The PDK used here is IHP SG13G2 with a modified .lib file: the timing, capacitance and power values were changed, while the .lef, .gds and wire RC files are unchanged. All results below are for the modified .lib, and differ from what the original PDK gives.

<file path="src/rtl/mem_io_responder.sv">
// mem_io_responder: far-end responder on the processor memory bus.
// Decodes ADDR every cycle and returns registered read data on Din with
// one cycle of latency. Write data lands in the addressed RAM word or I/O
// register on the same edge. Reads always return the value from before
// that edge.
// Also holds the LED and display registers, a synchronized switch port,
// and a prescaled 9-bit timer with a sticky wrap flag.

module mem_io_responder #(
    parameter int RAM_DEPTH   = 128,
    parameter int PRESCALE    = 50,
    parameter int SYNC_STAGES = 2
) (
    input  logic       clk,
    input  logic       rst,
    input  logic [8:0] ADDR,
    input  logic [8:0] Dout,
    input  logic       W,
    output logic [8:0] Din,
    input  logic [8:0] SW,
    output logic [8:0] LEDR,
    output logic [8:0] HEX_DATA,
    output logic       TMR_WRAP
);

    localparam int AW = (RAM_DEPTH > 1) ? $clog2(RAM_DEPTH) : 1;
    localparam int PW = (PRESCALE > 1) ? $clog2(PRESCALE) : 1;
    localparam logic [7:0]    DEPTH8 = 8'(RAM_DEPTH);
    localparam logic [PW-1:0] PTERM  = PW'(PRESCALE - 1);

    localparam logic [8:0] A_LEDR  = 9'h100;
    localparam logic [8:0] A_HEX   = 9'h101;
    localparam logic [8:0] A_SW    = 9'h110;
    localparam logic [8:0] A_TCNT  = 9'h120;
    localparam logic [8:0] A_TSTAT = 9'h121;

    logic [8:0]    ram [RAM_DEPTH];
    logic [8:0]    sw_sync [SYNC_STAGES];
    logic [AW-1:0] ram_idx;
    logic          ram_hit;
    logic [8:0]    ram_rd;
    logic [8:0]    rd_data;
    logic [8:0]    tmr_cnt;
    logic [PW-1:0] presc;
    logic          run_en;
    logic          wrap_flag;
    logic          tick;
    logic          wr_cnt;
    logic          wr_stat;
    logic          wrap_set;

    // RAM sits in the low quarter; an index past the RAM depth is not backed by storage.
    assign ram_hit = (ADDR[8:7] == 2'b00) && ({1'b0, ADDR[6:0]} < DEPTH8);
    assign ram_idx = ADDR[AW-1:0];
    assign ram_rd  = ram[ram_idx];

    assign wr_cnt   = W && (ADDR == A_TCNT);
    assign wr_stat  = W && (ADDR == A_TSTAT);
    assign tick     = run_en && (presc == PTERM);
    // A CPU write to the counter cancels that edge's increment, so it cannot wrap.
    assign wrap_set = tick && !wr_cnt && (tmr_cnt == 9'h1FF);

    assign TMR_WRAP = wrap_flag;

    // RAM write port; contents survive reset but a reset edge blocks the write.
    always_ff @(posedge clk) begin
        if (!rst && W && ram_hit) begin
            ram[ram_idx] <= Dout;
        end
    end

    // Switch synchronizer chain; the last stage is the value software sees.
    always_ff @(posedge clk) begin
        if (rst) begin
            for (int i = 0; i < SYNC_STAGES; i++) begin
                sw_sync[i] <= '0;
            end
        end else begin
            sw_sync[0] <= SW;
            for (int i = 1; i < SYNC_STAGES; i++) begin
                sw_sync[i] <= sw_sync[i-1];
            end
        end
    end

    // Read mux; this sees pre-edge state, so Din returns the old value.
    always_comb begin
        rd_data = '0;
        if (ram_hit) begin
            rd_data = ram_rd;
        end else begin
            case (ADDR)
                A_LEDR:  rd_data = LEDR;
                A_HEX:   rd_data = HEX_DATA;
                A_SW:    rd_data = sw_sync[SYNC_STAGES-1];
                A_TCNT:  rd_data = tmr_cnt;
                A_TSTAT: rd_data = {7'b0, run_en, wrap_flag};
                default: rd_data = '0;
            endcase
        end
    end

    // Registered read data plus the two plain output registers.
    always_ff @(posedge clk) begin
        if (rst) begin
            Din      <= '0;
            LEDR     <= '0;
            HEX_DATA <= '0;
        end else begin
            Din <= rd_data;
            if (W && ADDR == A_LEDR) begin
                LEDR <= Dout;
            end
            if (W && ADDR == A_HEX) begin
                HEX_DATA <= Dout;
            end
        end
    end

    // Timer: prescaler, counter, run enable and sticky wrap flag (a set beats a clear).
    always_ff @(posedge clk) begin
        if (rst) begin
            presc     <= '0;
            tmr_cnt   <= '0;
            run_en    <= 1'b1;
            wrap_flag <= 1'b0;
        end else begin
            if (run_en) begin
                presc <= tick ? '0 : presc + 1'b1;
            end
            if (wr_cnt) begin
                tmr_cnt <= Dout;
            end else if (tick) begin
                tmr_cnt <= tmr_cnt + 9'd1;
            end
            if (wrap_set) begin
                wrap_flag <= 1'b1;
            end else if (wr_stat && Dout[0]) begin
                wrap_flag <= 1'b0;
            end
            if (wr_stat) begin
                run_en <= Dout[1];
            end
        end
    end

endmodule

</file>
<file path="config.mk">
export PLATFORM = ihp-sg13g2
export DESIGN_NAME = mem_io_responder
export DESIGN_NICKNAME = d
export VERILOG_FILES = /design/src/rtl/mem_io_responder.sv
export SDC_FILE = /design/constraint.sdc
export NUM_CORES = 1
export LEC_CHECK = 0
export BUFFER_PORTS_ARGS = -buffer_cell sg13g2_buf_2
export CAP_MARGIN = 5
export CORE_MARGIN = 25
export CORE_UTILIZATION = 30
export CTS_CLUSTER_DIAMETER = 80
export DETAILED_ROUTE_END_ITERATION = 7
export LIB_FILES = /design/modified/sg13g2_stdcell_typ_1p20V_25C.lib
export PLACE_DENSITY = 0.55
export SYNTH_ARGS = -nofsm -noshare
export SYNTH_HDL_FRONTEND = slang
export SYNTH_SLANG_ARGS = --single-unit
</file>
<file path="constraint.sdc">
create_clock -name clk -period 3.5 [get_ports clk]
set_input_delay 0.525 -clock clk [delete_from_list [all_inputs] [get_ports clk]]
set_output_delay 0.525 -clock clk [all_outputs]
set_load 0.01 [all_outputs]
</file>
<file path="ihp-sg13g2_excerpts/config.mk">
# From ihp-sg13g2/config.mk (excerpt)
# A value set with ?= is a default, which the design's own settings replace.
export DONT_USE_CELLS += \
sg13g2_lgcp_1 \
sg13g2_sighold \
sg13g2_slgcp_1 \
sg13g2_dfrbp_2
export CORE_MARGIN ?= 17.5
export PLACE_DENSITY ?= 0.65
export MIN_ROUTING_LAYER    ?= Metal2
export MAX_ROUTING_LAYER    ?= Metal5
</file>
<file path="ihp-sg13g2_excerpts/tech.lef">
# From ihp-sg13g2/lef/sg13g2_tech.lef (excerpt)
LAYER Metal2
  TYPE ROUTING ;
  DIRECTION VERTICAL ;
  PITCH 0.48 ;
  WIDTH 0.20 ;
END Metal2
LAYER Metal3
  TYPE ROUTING ;
  DIRECTION HORIZONTAL ;
  PITCH 0.42 ;
  WIDTH 0.20 ;
END Metal3
LAYER Metal4
  TYPE ROUTING ;
  DIRECTION VERTICAL ;
  PITCH 0.48 ;
  WIDTH 0.20 ;
END Metal4
LAYER Metal5
  TYPE ROUTING ;
  DIRECTION HORIZONTAL ;
  PITCH 0.42 ;
  WIDTH 0.20 ;
END Metal5
# From ihp-sg13g2/lef/sg13g2_stdcell.lef (excerpt)
SITE CoreSite
  CLASS CORE ;
  SIZE 0.48 BY 3.78 ;
END CoreSite
</file>
<file path="ihp-sg13g2_excerpts/setRC.tcl">
# From ihp-sg13g2/setRC.tcl (excerpt)
# Resistance in kohm and capacitance in pF, per um of wire. Final timing uses extracted values instead.
set_layer_rc -layer Metal2 -resistance 2.53519E-03 -capacitance 1.69121E-04
set_layer_rc -layer Metal3 -resistance 1.54329E-03 -capacitance 1.82832E-04
set_layer_rc -layer Metal4 -resistance 6.31424E-04 -capacitance 1.66454E-04
set_layer_rc -layer Metal5 -resistance 6.84051E-04 -capacitance 8.57431E-05
set_wire_rc -signal -resistance 2.07259E-03 -capacitance 1.73072E-04
set_wire_rc -clock -resistance 2.48603E-03 -capacitance 1.44812E-04
</file>
<file path="ihp-sg13g2_excerpts/modified/cells.lib">
/* modified .lib (not the original values) */
/* Excerpt of the modified library that the flow read. It holds, for a selection of cell families,
   the type with the most total area after synthesis of the first run. Some cells of the worst setup
   path after synthesis of the first run are included. Some of that path's arcs have their delay
   table, with only the index points near the path's slews and loads. Where several tables fit an
   arc's edges, the slowest sets its delay; tables that set no delay on this path are left out.
   Further tables are examples, with their first few index points only. Everything else is left out.
   */
/* /design/modified/sg13g2_stdcell_typ_1p20V_25C.lib (modified) */
library (sg13g2_stdcell_typ_1p20V_25C) {
  delay_model : table_lookup;
  capacitive_load_unit (1,pf);
  leakage_power_unit : "1pW";
  time_unit : "1ns";
  voltage_unit : "1V";
  nom_voltage : 1.2;
  power_lut_template (POWER_7x7ds1) {
    variable_1 : input_transition_time;
    variable_2 : total_output_net_capacitance;
  }
  lu_table_template (TIMING_DELAY_7x7ds1) {
    variable_1 : input_net_transition;
    variable_2 : total_output_net_capacitance;
  }
  power_lut_template (passive_POWER_7x1ds1) {
    variable_1 : input_transition_time;
  }
  cell (sg13g2_a221oi_1) {
    area : 14.5152;
    pin (Y) {
      direction : "output";
      function : "!((A1*A2)+(B1*B2)+C1)";
      timing () {
        related_pin : "B1";
        timing_sense : negative_unate;
        timing_type : combinational;
        when : "(A1 * !A2 * B2 * !C1)";
        cell_rise (TIMING_DELAY_7x7ds1) {
          index_1 ("0.0186, 0.0966");
          index_2 ("0.001, 0.0234");
          values ( \
            "0.124066, 0.385102", \
            "0.158737, 0.423735" \
          );
        }
      }
    }
    pin (A1) {
      direction : "input";
      capacitance : 0.0025809;
    }
    pin (A2) {
      direction : "input";
      capacitance : 0.00261215;
    }
    pin (B1) {
      direction : "input";
      capacitance : 0.00254434;
    }
    pin (B2) {
      direction : "input";
      capacitance : 0.00262791;
    }
    pin (C1) {
      direction : "input";
      capacitance : 0.00248463;
    }
  }
  cell (sg13g2_a22oi_1) {
    area : 10.8486;
    cell_leakage_power : 162.472;
    pin (Y) {
      direction : "output";
      function : "!((A1*A2)+(B1*B2))";
      internal_power () {
        related_pin : "B2";
        rise_power (POWER_7x7ds1) {
          index_1 ("0.0186, 0.0966, 0.174");
          index_2 ("0.001, 0.0234");
          values ( \
            "0.00450715, 0.00493275", \
            "0.00404592, 0.00453891", \
            "0.0041372, 0.0045051" \
          );
        }
      }
    }
    pin (A1) {
      direction : "input";
      capacitance : 0.00270014;
    }
    pin (A2) {
      direction : "input";
      capacitance : 0.00269325;
    }
    pin (B1) {
      direction : "input";
      capacitance : 0.00264295;
    }
    pin (B2) {
      direction : "input";
      capacitance : 0.00262339;
    }
  }
  cell (sg13g2_and2_1) {
    area : 9.072;
    cell_leakage_power : 158.251;
    pin (X) {
      direction : "output";
      function : "(A*B)";
    }
    pin (A) {
      direction : "input";
      capacitance : 0.0029748;
    }
    pin (B) {
      direction : "input";
      capacitance : 0.00296726;
    }
  }
  cell (sg13g2_and2_2) {
    area : 10.8864;
    pin (X) {
      direction : "output";
      function : "(A*B)";
      timing () {
        related_pin : "B";
        timing_sense : positive_unate;
        timing_type : combinational;
        cell_rise (TIMING_DELAY_7x7ds1) {
          index_1 ("0.0186, 0.0966, 0.174, 0.3294");
          index_2 ("0.001, 0.0468");
          values ( \
            "0.127845, 0.243043", \
            "0.177579, 0.293821", \
            "0.21402, 0.332859", \
            "0.268808, 0.39311" \
          );
        }
      }
    }
    pin (A) {
      direction : "input";
      capacitance : 0.00297021;
    }
    pin (B) {
      direction : "input";
      capacitance : 0.00298727;
    }
  }
  cell (sg13g2_and4_1) {
    area : 14.5152;
    pin (X) {
      direction : "output";
      function : "(A*B*C*D)";
      timing () {
        related_pin : "C";
        timing_sense : positive_unate;
        timing_type : combinational;
        cell_fall (TIMING_DELAY_7x7ds1) {
          index_1 ("0.0186, 0.0966");
          index_2 ("0.001, 0.0234");
          values ( \
            "0.108021, 0.194767", \
            "0.165347, 0.253232" \
          );
        }
      }
    }
    pin (A) {
      direction : "input";
      capacitance : 0.00277263;
    }
    pin (B) {
      direction : "input";
      capacitance : 0.00292007;
    }
    pin (C) {
      direction : "input";
      capacitance : 0.00291469;
    }
    pin (D) {
      direction : "input";
      capacitance : 0.00292401;
    }
  }
  cell (sg13g2_buf_8) {
    area : 23.5872;
    cell_leakage_power : 595.713;
    pin (X) {
      direction : "output";
      function : "A";
      timing () {
        related_pin : "A";
        timing_sense : positive_unate;
        timing_type : combinational;
        cell_rise (TIMING_DELAY_7x7ds1) {
          index_1 ("0.0966, 0.174, 0.3294, 0.6408");
          index_2 ("0.001, 0.1872");
          values ( \
            "0.111477, 0.199557", \
            "0.140748, 0.231165", \
            "0.183074, 0.278802", \
            "0.241432, 0.348531" \
          );
        }
        cell_fall (TIMING_DELAY_7x7ds1) {
          index_1 ("0.0186, 0.0966, 0.174");
          index_2 ("0.001, 0.1872");
          values ( \
            "0.0750186, 0.153015", \
            "0.119236, 0.198672", \
            "0.148675, 0.230686" \
          );
        }
      }
    }
    pin (A) {
      direction : "input";
      capacitance : 0.00890841;
    }
  }
  cell (sg13g2_dfrbpq_1) {
    area : 48.9888;
    cell_leakage_power : 699.407;
    pin (Q) {
      direction : "output";
      function : "IQ";
      timing () {
        related_pin : "CLK";
        timing_sense : non_unate;
        timing_type : rising_edge;
        cell_rise (TIMING_DELAY_7x7ds1) {
          index_1 ("0.0186, 0.0966");
          index_2 ("0.001, 0.0234");
          values ( \
            "0.134428, 0.190538", \
            "0.166739, 0.223344" \
          );
        }
      }
    }
    pin (CLK) {
      direction : "input";
      capacitance : 0.00227114;
      internal_power () {
        rise_power (passive_POWER_7x1ds1) {
          index_1 ("0.0186, 0.0966, 0.174");
          values ( \
            "0.020768, 0.0200417, 0.0200914" \
          );
        }
      }
    }
    pin (D) {
      direction : "input";
      capacitance : 0.00116409;
    }
    pin (RESET_B) {
      direction : "input";
      capacitance : 0.00417106;
    }
    ff (IQ,IQN) {
      clear : "RESET_B'";
      clocked_on : "CLK";
      next_state : "D";
    }
  }
  cell (sg13g2_inv_1) {
    area : 5.4432;
    cell_leakage_power : 77.4939;
    pin (Y) {
      direction : "output";
      function : "!(A)";
      timing () {
        related_pin : "A";
        timing_sense : negative_unate;
        timing_type : combinational;
        cell_rise (TIMING_DELAY_7x7ds1) {
          index_1 ("0.0186, 0.0966, 0.174");
          index_2 ("0.001, 0.0234");
          values ( \
            "0.0287906, 0.118856", \
            "0.0557668, 0.178331", \
            "0.069243, 0.225442" \
          );
        }
      }
    }
    pin (A) {
      direction : "input";
      capacitance : 0.00226529;
    }
  }
  cell (sg13g2_mux2_1) {
    area : 18.144;
    cell_leakage_power : 460.654;
    pin (X) {
      direction : "output";
      function : "(!S*A0)+(S*A1)";
      timing () {
        related_pin : "A0";
        timing_sense : positive_unate;
        timing_type : combinational;
        cell_rise (TIMING_DELAY_7x7ds1) {
          index_1 ("0.0186, 0.0966, 0.174");
          index_2 ("0.001, 0.0234");
          values ( \
            "0.0668757, 0.126655", \
            "0.0969375, 0.156998", \
            "0.117394, 0.178211" \
          );
        }
      }
      internal_power () {
        related_pin : "S";
        rise_power (POWER_7x7ds1) {
          index_1 ("0.0186, 0.0966, 0.174");
          index_2 ("0.001, 0.0234");
          values ( \
            "0.0125259, 0.0130512", \
            "0.0123999, 0.0128985", \
            "0.0123568, 0.0127577" \
          );
        }
      }
    }
    pin (A0) {
      direction : "input";
      capacitance : 0.00241908;
    }
    pin (A1) {
      direction : "input";
      capacitance : 0.00250961;
    }
    pin (S) {
      direction : "input";
      capacitance : 0.00439377;
    }
  }
  cell (sg13g2_nand2_1) {
    area : 7.2576;
    cell_leakage_power : 76.3709;
    pin (Y) {
      direction : "output";
      function : "!(A*B)";
      timing () {
        related_pin : "A";
        timing_sense : negative_unate;
        timing_type : combinational;
        cell_rise (TIMING_DELAY_7x7ds1) {
          index_1 ("0.0186, 0.0966");
          index_2 ("0.001, 0.0234");
          values ( \
            "0.0222636, 0.0851231", \
            "0.0428315, 0.126923" \
          );
        }
      }
    }
    pin (A) {
      direction : "input";
      capacitance : 0.00239532;
    }
    pin (B) {
      direction : "input";
      capacitance : 0.00247184;
    }
  }
  cell (sg13g2_nor2_1) {
    area : 7.2576;
    cell_leakage_power : 81.265;
    pin (Y) {
      direction : "output";
      function : "!(A+B)";
    }
    pin (A) {
      direction : "input";
      capacitance : 0.00258458;
    }
    pin (B) {
      direction : "input";
      capacitance : 0.0024812;
    }
  }
  cell (sg13g2_nor4_2) {
    area : 21.7728;
    pin (Y) {
      direction : "output";
      function : "!(A+B+C+D)";
      timing () {
        related_pin : "A";
        timing_sense : negative_unate;
        timing_type : combinational;
        cell_rise (TIMING_DELAY_7x7ds1) {
          index_1 ("0.0186, 0.0966");
          index_2 ("0.001, 0.0468");
          values ( \
            "0.159022, 0.552143", \
            "0.195424, 0.589332" \
          );
        }
      }
    }
    pin (A) {
      direction : "input";
      capacitance : 0.00489505;
    }
    pin (B) {
      direction : "input";
      capacitance : 0.00485959;
    }
    pin (C) {
      direction : "input";
      capacitance : 0.00482125;
    }
    pin (D) {
      direction : "input";
      capacitance : 0.00470387;
    }
  }
  cell (sg13g2_o21ai_1) {
    area : 9.072;
    cell_leakage_power : 145.636;
    pin (Y) {
      direction : "output";
      function : "!((A1+A2)*B1)";
      timing () {
        related_pin : "A1";
        timing_sense : negative_unate;
        timing_type : combinational;
        cell_fall (TIMING_DELAY_7x7ds1) {
          index_1 ("0.0186, 0.0966");
          index_2 ("0.001, 0.0234, 0.039");
          values ( \
            "0.0681238, 0.207834, 0.302961", \
            "0.107622, 0.259536, 0.35535" \
          );
        }
      }
    }
    pin (A1) {
      direction : "input";
      capacitance : 0.00262981;
    }
    pin (A2) {
      direction : "input";
      capacitance : 0.00260567;
    }
    pin (B1) {
      direction : "input";
      capacitance : 0.00250351;
    }
  }
  cell (sg13g2_or2_1) {
    area : 9.072;
    cell_leakage_power : 99.9586;
    pin (X) {
      direction : "output";
      function : "(A+B)";
      timing () {
        related_pin : "A";
        timing_sense : positive_unate;
        timing_type : combinational;
        cell_rise (TIMING_DELAY_7x7ds1) {
          index_1 ("0.0186, 0.0966, 0.174");
          index_2 ("0.001, 0.0234");
          values ( \
            "0.0518574, 0.112554", \
            "0.086048, 0.147226", \
            "0.108097, 0.170075" \
          );
        }
      }
    }
    pin (A) {
      direction : "input";
      capacitance : 0.00237;
    }
    pin (B) {
      direction : "input";
      capacitance : 0.00220524;
    }
  }
  cell (sg13g2_tiehi) {
    area : 7.2576;
    cell_leakage_power : 66.776;
    pin (L_HI) {
      direction : "output";
      function : "1";
    }
  }
  cell (sg13g2_xnor2_1) {
    area : 14.5152;
    cell_leakage_power : 185.029;
    pin (Y) {
      direction : "output";
      function : "!(A^B)";
      timing () {
        related_pin : "A";
        timing_sense : non_unate;
        timing_type : combinational;
        cell_rise (TIMING_DELAY_7x7ds1) {
          index_1 ("0.0186, 0.0966, 0.174");
          index_2 ("0.001, 0.0234, 0.039");
          values ( \
            "0.056028, 0.192007, 0.284637", \
            "0.0843959, 0.22514, 0.318145", \
            "0.102019, 0.253758, 0.347566" \
          );
        }
      }
    }
    pin (A) {
      direction : "input";
      capacitance : 0.00579044;
    }
    pin (B) {
      direction : "input";
      capacitance : 0.00524096;
    }
  }
}
</file>
# results with the modified .lib
## After elaboration in Yosys (flattened, before gate mapping)

Memories as Yosys holds them, arrays and structs flattened.
Index checks and enable logic that the tools add are counted.

- Flip-flop bits (word level): 44
- Bits in writable memories: 1170
- Input port bits: 30
- Output and inout port bits: 28
- Word-level logic and storage cells: 49
- Memories kept: 2

Memory list:

| memory | words | width | read ports | clocked after Yosys merged registers in | wr ports | RTL line | RTL |
|---|---|---|---|---|---|---|---|
| ram | 128 | 9 | 1 | 0 | 1 | 37 | `logic [8:0] ram [RAM_DEPTH];` |
| sw_sync | 2 | 9 | 2 | 0 | 2 | 38 | `logic [8:0] sw_sync [SYNC_STAGES];` |

- Add/subtract/negate cells: 2
- Equal/unequal tests: 7
- Mux-type cells: 14
- Bitwise operators: 2
- Reductions and logical operators: 15

Operator list:

| kind | count |
|---|---|
| equality test 9 bit (second input constant) | 6 |
| 2-to-1 mux 9 bit | 5 |
| case mux 9 bit (5 select lines) | 1 |
| logical AND 1 bit | 10 |
| adder 9 x 1 -> 9 bit (second input constant) | 1 |
| 2-to-1 mux 1 bit | 7 |
| adder 6 x 1 -> 6 bit (second input constant) | 1 |
| equality test 6 bit (second input constant) | 1 |
| 2-to-1 mux 6 bit | 1 |
| nonzero test 2 bit | 2 |
| logical NOT 1 bit | 2 |
| logical NOT 2 bit | 1 |
| bitwise OR 1 bit | 2 |

## Logic depth before layout (Yosys ltp)

Gate-level depths: netlist of the first run.

- Word-level depth: 6
- Depth in mapped cells: 13
- Mapped depth without buffers: 7

## Least setup slack after synthesis of the first run

No wires, ideal clock.

- Kind: input to register
- From: input ADDR[3]
- To: register Din[5]
- Library setup time: 0.125 ns
- Data arrival time: 1.895 ns
- Data required time: 3.375 ns
- Setup slack: 1.480 ns
- Cell stages on the path: 9
- Buffers on the path: 2
- Path through: buf_8 > nor4_2 > buf_8 > nor2b_2 > and2_2 > and2_1 > o21ai_1 > and4_1 > a221oi_1

- Word-level cells in the longest chain between the ends: 3
- Elaborated cells between the ends (all ways): 8
- Those cells by class: eq/ne (5); mux (2); memory (1)

Ends and longest elaborated chain:

| element | RTL line | RTL |
|---|---|---|
| start: declaration | 16 | `input logic [8:0] ADDR,` |
| branches (longest 2 deep; another with memory (128 x 9 bit)) | - |  |
| 2-to-1 mux 9 bit (*) | 89 | `if (ram_hit) begin` |
| end signal: assignment | 110 | `Din <= rd_data;` |
| end: declaration | 19 | `output logic [8:0] Din,` |

Mark *: on every way between the ends.
A chain may end at the register's enable or synchronous reset.

## Worst setup path in the final report of the first run

- From: input ADDR[2]
- To: register Din[4]

The elaborated chain is that of the path after synthesis.

## Use of the excerpt's cells after synthesis of the first run

Instances and area:

| cell | count | area (um^2) |
|---|---|---|
| dfrbpq_1 | 1214 | 59472.4 |
| mux2_1 | 1328 | 24095.2 |
| a22oi_1 | 200 | 2169.7 |
| buf_8 | 79 | 1863.4 |
| o21ai_1 | 173 | 1569.5 |
| nand2_1 | 212 | 1538.6 |
| a221oi_1 | 101 | 1466.0 |
| nor2_1 | 182 | 1320.9 |
| and2_1 | 32 | 290.3 |
| xnor2_1 | 10 | 145.2 |
| nor4_2 | 5 | 108.9 |
| or2_1 | 11 | 99.8 |
| and4_1 | 5 | 72.6 |
| inv_1 | 13 | 70.8 |
| and2_2 | 1 | 10.9 |
| tiehi | 1 | 7.3 |
| other types (26) | 844 | 10906.4 |
| all cells | 4411 | 105207.7 |

## Worst setup path after synthesis of the first run, arc by arc

No wires, ideal clock.

- Kind: input to register
- Input arrival: 0.5250 ns

Arcs:

| cell | timing arc | transitions | input transition (ns) | fanout | load (pF) | arc delay (ns) |
|---|---|---|---|---|---|---|
| buf_8 | A -> X | fall -> fall | 0.0000 | 4 | 0.0154 | 0.0705 |
| nor4_2 | A -> Y | fall -> rise | 0.0248 | 1 | 0.0091 | 0.2311 |
| buf_8 | A -> X | rise -> rise | 0.1967 | 8 | 0.0205 | 0.1565 |
| nor2b_2 | B_N -> Y | rise -> rise | 0.0383 | 2 | 0.0121 | 0.1731 |
| and2_2 | B -> X | rise -> rise | 0.1130 | 3 | 0.0086 | 0.2047 |
| and2_1 | B -> X | rise -> rise | 0.0568 | 1 | 0.0027 | 0.1351 |
| o21ai_1 | A1 -> Y | rise -> fall | 0.0396 | 2 | 0.0054 | 0.1070 |
| and4_1 | C -> X | fall -> fall | 0.0787 | 1 | 0.0026 | 0.1583 |
| a221oi_1 | B1 -> Y | fall -> rise | 0.0363 | 1 | 0.0012 | 0.1337 |

- Data arrival time: 1.8950 ns
- Data required time: 3.3745 ns
- Setup slack: 1.4795 ns

# results with the modified .lib
==> metrics.txt, run 1 <==
outcome finished, violations left; failing checks max-fanout violations; pwr/cell area 442 nW/um2; CP max stage delay 0.43 ns; DIE AREA 412000 um2; largest net degree at the start of global routing 17; initial antenna violation count 5; synth warn 1; type of the worst setup path input port to flip-flop; via count 38467; # resized after CTS 0; synthesized instance count 4411; fillcell total 21370; Metal3 WL post-DR 124000 um; switching power of the nets between 5 and 6 mW; effective utilization at floorplan 0.302; Sw Ratio 0.0934; WHS 0.235 ns; Layout area overhead 17.8%; Inserted Clock Buffers 204; max-cap viol count 0; leak pwr 17300 nW; Total Neg Setup Slack 0 ns; Critical Path Start Type input port; max-fanout violation count 1; Register-to-Register Path Depth 8; WL Metal2 129000 um; RSZ-0062 raised after global routing false; Cell Chain, Critical Path buf_2 -> buf_8 -> inv_2 -> buf_4 -> buf_1 -> a21oi_1 -> o21ai_1 -> a221oi_1 -> nor4_1 -> buf_1 -> nor4_1 -> a21oi_1; Total Wirelength roughly 260000 um; Flop pwr share 0.655; Req. time, crit path 3.87 ns; Post-Route Skew roughly 0.017 ns; register bit total from synthesis 1214; fin. max-slew vios 0; DR iter-0 viols roughly 2200; Reg clk slew, reported paths roughly 0.03 ns; n_taps 0; Final #Nets 6112; Avg Inst Size Synth 23.9 um2; Clk Tree Root Cell buf_16; hold path endpoint HEX_DATA[0]$_SDFFE_PP0P_; Combinational Power Share 0.026; Setup-failing EPs final 0; hpwl dp ~200000 um; PortBufs 57; Max IR drop VDD 8820 uV; synth unique cells 42; FF-to-FF setup slack 1.34 ns; Hold Crit Depth 3; DR DRC count 0; # rows approximately 160; vias in the first global route ~40000; Tmin final between 3 and 4 ns; area leader, netlist dfrbpq_1; Synth top area share 0.565; DR WL Metal4 9290 um; antenna-violating nets left 0; total core area 349000 um2; Tcrit/Tclk final 0.904; FMAX between 300 and 400 MHz; post-synthesis sequential area ratio 0.565; Clk network pwr share 0.319; post-route cell area 124000 um2; GRT Util Overall 0.0800; most common flop cell mapped by yosys dfrbpq_1; GP Congestion 0.489; Area after DPL between 100000 and 150000 um2; share of cells above drive strength 1 0.0764; Worst slew margin 0.677; worst skew pair latency 0.54 ns; Pint 49.6 mW; synth top area cells dfrbpq_1 57%, mux2_1 23%, mux4_1 3.3%, a22oi_1 2.1%, buf_8 1.8%; Avg Vias per Cell 6.31; Hold Fails Final Rpt 0; Critical-path top delay cell o21ai_1; Arr. time, crit path 3.53 ns; Max Used Layer Metal5; min-delay worst type input port to flip-flop; total gr overflow 0; Worst Setup End Kind flip-flop; drt first pass iters 5; DIE HEIGHT 642 um; R2R Path End Din[4]$_SDFF_PP0_; crit path max fanout 8; CTS tree built; CTS H-tree lvls 5; Wirelength per Cell 43.1 um; post-synthesis cell area 105000 um2; Util after Layout 0.355; Clock Sink Count 1214; IO Pins 58; first-pass GRT wire length 366000 um; clk buf depth 4; HP Start Dout[0]; Die Width roughly 640 um; worst r2r src ram[45][4]$_DFFE_PP_; Least-Margin Pin Slew 0.811 ns
==> layout make-up <==
class | count | area [um2] | area share
inverter | 16 | 96.2 | 0.000776
clock buffer | 219 | 9630 | 0.0777
antenna | 2 | 10.9 | 0.0000879
timing repair buffer | 768 | 6410 | 0.0518
tie | 1214 | 8810 | 0.0711
sequential | 1214 | 59500 | 0.480
multi-input combinational | 2664 | 39500 | 0.318
clock inverter | 2 | 21.8 | 0.000176
==> cell usage after synthesis (2+ instances only) <==
master    instances
a21o_1           14
a221oi_1        101
nand3b_1          2
xnor2_1          10
buf_8            79
nor2_2            4
nand4_1          14
buf_1           176
and3_2            3
nand2b_1         24
a21oi_1         124
nor2b_2           5
buf_4           116
inv_2             2
mux2_1         1328
a22oi_1         200
inv_1            13
nand3_1          34
and3_1            8
nor3_1           19
buf_2           144
nand2_2           3
and2_1           32
nand2_1         212
or2_1            11
o21ai_1         173
and4_1            5
nor3_2            2
mux4_1           92
nor4_1           12
xor2_1            5
nor2_1          182
dfrbpq_1       1214
nor2b_1          36
nor4_2            5
==> registers in the layout, summed over array words and instances (netlist names) <==
signal / cells
Din: 9
HEX_DATA: 9
LEDR: 9
TMR_WRAP: 1
presc: 6
ram: 1152
run_en: 1
sw_sync: 18
tmr_cnt: 9
==> cells by family (layout without fill, tap and decap cells) <==
logic type	after synthesis	in the layout	synth area share
compound gates	613	613	0.0620
xor+xnor	15	15	0.00207
buf+inv	532	1005	0.0596
flops	1214	1214	0.565
mux	1420	1420	0.262
other cells	1	1216	0.0000690
simple gates	616	616	0.0486
==> placed cells by master, fill, tap and decap left out, types with 8 or more instances in the layout <==
cell type,count
nor2b_1,36
and2_1,32
dfrbpq_1,1214
tiehi,1214
buf_1,541
buf_4,24
buf_8,15
nor3_1,19
buf_2,187
or2_1,11
a221oi_1,101
nand2b_1,24
mux4_1,92
and3_1,8
buf_16,211
nor2_1,182
xnor2_1,10
nand2_1,212
dlygate4sd3_1,9
nand4_1,14
a22oi_1,200
nor4_1,12
nand3_1,34
a21oi_1,124
a21o_1,14
mux2_1,1328
o21ai_1,173
inv_1,13
==> metrics by stage <==
stage,cells,setup slack (ns),total power [mW]
floorplan,5624,1.48,37.2
global placement,5867,-0.148,37.6
detailed placement,5867,-0.164,37.6
CTS,6095,0.542,54.8
global route,6099,0.346,55.4
finish,6099,0.335,54.8
==> power by group through the flow <==
| stage | clock [mW] | combinational, mW | sequential [mW] |
|---|---|---|---|
| 6_report | 17.5 | 1.42 | 35.9 |
| 5_1_grt | 18.0 | 1.53 | 35.9 |
| 4_1_cts | 17.5 | 1.39 | 35.9 |
| 3_5_place_dp | 0 | 1.38 | 36.2 |
| 3_3_place_gp | 0 | 1.38 | 36.2 |
| 2_1_floorplan | 0 | 1.03 | 36.2 |
==> worst max path at each step <==
stage	from	endpoint	slack, ns	depth (start not counted)
2_1_floorplan	ADDR[3]	Din[5]$_SDFF_PP0_	1.48	9
3_3_place_gp	ADDR[2]	Din[4]$_SDFF_PP0_	-0.15	12
3_5_place_dp	ADDR[2]	Din[4]$_SDFF_PP0_	-0.16	12
4_1_cts	ADDR[2]	Din[4]$_SDFF_PP0_	0.54	12
5_1_grt	ADDR[2]	Din[4]$_SDFF_PP0_	0.35	12
6_report	ADDR[2]	Din[4]$_SDFF_PP0_	0.34	12
==> repair_timing <==
item / 4_1_cts / 5_1_grt
hold buffers: 7 / 2
hold endpoints to repair: 7 / 2
setup buffers: 0 / 0
==> layer usage <==
| layer | up-vias | track usage |
|---|---|---|
| Metal1 | 19123 | - |
| Metal2 | 18398 | 0.182 |
| Metal3 | 900 | 0.138 |
| Metal4 | 46 | 0.00315 |
| Metal5 | - | 0.00130 |
==> critical path: cells and delay by family <==
family / cells / cell delay, ns
buf+inv: 6 / 1.32
compound gates: 4 / 1.32
simple gates: 2 / 0.35
Note: power is estimated with default switching activity, not from simulation.
==> run 2: changes to the inputs <==
- BUFFER_PORTS_ARGS: -buffer_cell sg13g2_buf_2 -> -buffer_cell sg13g2_buf_4
# results with the modified .lib
==> metrics.txt, run 2 (synthesis results as in run 1) <==
outcome finished, violations left; failing checks max-fanout violations; largest net degree at the start of global routing 17 (unchanged); Worst Setup Slack, final 0.366 ns (+0.0305 ns); FMAX 319 MHz (+0.97%); Worst path most repeated cell buf_1; first-pass GRT wire length 370000 um (+1.0%); GP Congestion 0.500 (+2.3%); Hold Fails Final Rpt 0 (unchanged); effective utilization at floorplan 0.302 (unchanged); peak-usage layer in the global routing report Metal2; Clk Tree Root Cell buf_16; clk buf depth 4 (unchanged); largest register by flop count ram; switching power of the nets 5.14 mW (+0.52%); Clk network pwr share 0.319 (about the same); total core area 349000 um2 (unchanged); Metal3 WL post-DR 126000 um (+2.1%); drt first pass iters 5 (unchanged); total gr overflow 0 (unchanged); Req. time, crit path 3.92 ns (+0.05 ns); DP Cell Count 5889 (+0.37%); Sw Ratio 0.0939 (+0.000460); # resized after CTS 0 (unchanged); post-route cell area 124000 um2 (+0.31%); largest registers ram: 1152 flops, sw_sync: 18 flops; Post-Route Skew 0.0392 ns (+0.0220 ns); Tmin final 3.13 ns (-0.0305 ns); vias in the first global route 40971 (+0.44%); max-cap viol count 0 (unchanged); PortBufs 57 (unchanged); DIE AREA 412000 um2 (unchanged); DR iter-0 viols 2172 (-3.3%); CTS H-tree lvls 5 (unchanged); Flop pwr share 0.655 (about the same); Worst Setup End Kind flip-flop; max-fanout violation count 1 (unchanged); Total Neg Setup Slack 0 ns (unchanged); Largest register FFs 1152 (unchanged); Layout area overhead 18.1%; min-delay worst type input port to flip-flop; hpwl dp 203000 um (+1.3%); CP max stage delay 0.54 ns (+0.11 ns); DIE HEIGHT 642 um (unchanged); commonest non-fill, non-tap cell in the layout mux2_1; Die Width 642 um (unchanged); CTS tree built; IO Pins 58 (unchanged); Max IR drop VDD 20300 uV (+130%); pwr/cell area 441 nW/um2 (-0.28%); Total Wirelength 266000 um (+1.2%); Cell Chain, Critical Path buf_4 -> buf_1 -> nor2b_1 -> buf_4 -> buf_1 -> a22oi_1 -> a21oi_1 -> nor3_1 -> buf_1 -> nor4_1 -> nor4_1 -> a21oi_1; Pint 49.6 mW (about the same); Metal4 Resource Use GR 0.00273 (-0.000414); WL Metal2 132000 um (+2.2%); Final #Nets 6126 (+0.23%); Arr. time, crit path 3.55 ns (+0.02 ns); Combinational Power Share 0.026 (about the same); Tcrit/Tclk final 0.895 (-0.00871); via count 38260 (-0.54%); # rows 156 (unchanged); grt Metal2 use 0.184 (+0.00195); WHS 0.180 ns (-0.0546 ns); Power, Total 54.8 mW (about the same); Clock Sink Count 1214 (unchanged); Area after DPL 115000 um2 (+0.47%); Final Instance Count excl. Fillers 6115 (+0.26%); Least-Margin Pin Slew 0.673 ns (-0.138 ns); Worst slew margin 0.732 (+0.0550); GRT Util Overall 0.0810 (+0.00100); initial antenna violation count 4 (-1); type of the worst setup path input port to flip-flop; fin. max-slew vios 0 (unchanged); Critical Path Start Type input port; antenna-violating nets left 0 (unchanged); Inserted Clock Buffers 205 (+0.49%); Post-CTS Setup Inserts 0 (unchanged); Reg clk slew, reported paths 0.03 ns (about the same); Placement Setup Slack -0.107 ns (+0.0570 ns); DR WL Metal4 7860 um (-15%); worst skew pair latency 0.56 ns (+0.02 ns); most frequent cells in the layout 1328 x mux2_1, 1214 x dfrbpq_1, 1214 x tiehi; DR DRC count 0 (unchanged); leak pwr 17200 nW (-0.14%); share of cells above drive strength 1 0.0787 (+0.00223); RSZ-0062 raised after global routing false; Wirelength per Cell 43.5 um (+0.90%); crit path max fanout 8 (unchanged); Avg Vias per Cell 6.26 (-0.80%); Setup-failing EPs final 0 (unchanged); Critical-path top delay cell nor2b_1; n_taps 0 (unchanged); cts hold-fix bufs 0 (-7); number of diodes 0 (-2); GR Util Metal3 0.141 (+0.00343); Util after Layout 0.356 (+0.00109)
==> run 2: cell count changes in the layout (fill, tap and decap cells not counted) <==
cell and delta:
buf_4 +68, buf_2 -58, buf_1 +12, dlygate4sd3_1 -9, inv_2 +8, antennanp -2, inv_4 -2, buf_16 -1
==> run 2: power by group through the flow <==
stage / Sequential (mW) / Clock (mW) / Combinational, mW
global placement: 36.2 / 0 / 1.40
CTS: 35.9 / 17.5 / 1.41
detailed placement: 36.2 / 0 / 1.40
finish: 35.9 / 17.5 / 1.43
global route: 35.9 / 18.0 / 1.54
floorplan: 36.2 / 0 / 1.03
==> run 2: cell type report <==
class | instances | area [um2]
Fill cell | 21360 | 224000
Sequential cell | 1214 | 59500
Multi-Input combinational cell | 2664 | 39500
Clock buffer | 218 | 9600
Tie cell | 1214 | 8810
Timing Repair Buffer | 781 | 6800
Inverter | 16 | 96.2
Clock inverter | 8 | 58.1
==> run 2: worst max-delay path, delay by kind of cell <==
kind | cells | cell delay, ns
buffers and inverters | 5 | 1.36
AOI/OAI and AO/OA | 3 | 0.53
and+or+nand+nor | 4 | 1.11
==> run 2: path summary, 6_finish.rpt <==
| path | start | end | slack [ns] | cells past startpoint |
|---|---|---|---|---|
| worst max-delay path | ADDR[2] | Din[4]$_SDFF_PP0_ | 0.37 | 12 |
| worst min register to register | sw_sync[0][8]$_SDFF_PP0_ | sw_sync[0][17]$_SDFF_PP0_ | 0.25 | 1 |
| worst min-delay path | SW[2] | sw_sync[0][2]$_SDFF_PP0_ | 0.18 | 2 |
| worst max register to register | ram[15][2]$_DFFE_PP_ | Din[2]$_SDFF_PP0_ | 1.50 | 7 |
==> run 2: metal layers <==
metal | up-vias | part of all wire
Metal1 | 19124 | -
Metal2 | 18393 | 0.49
Metal3 | 735 | 0.48
Metal4 | 8 | 0.030
Metal5 | - | 0.00077
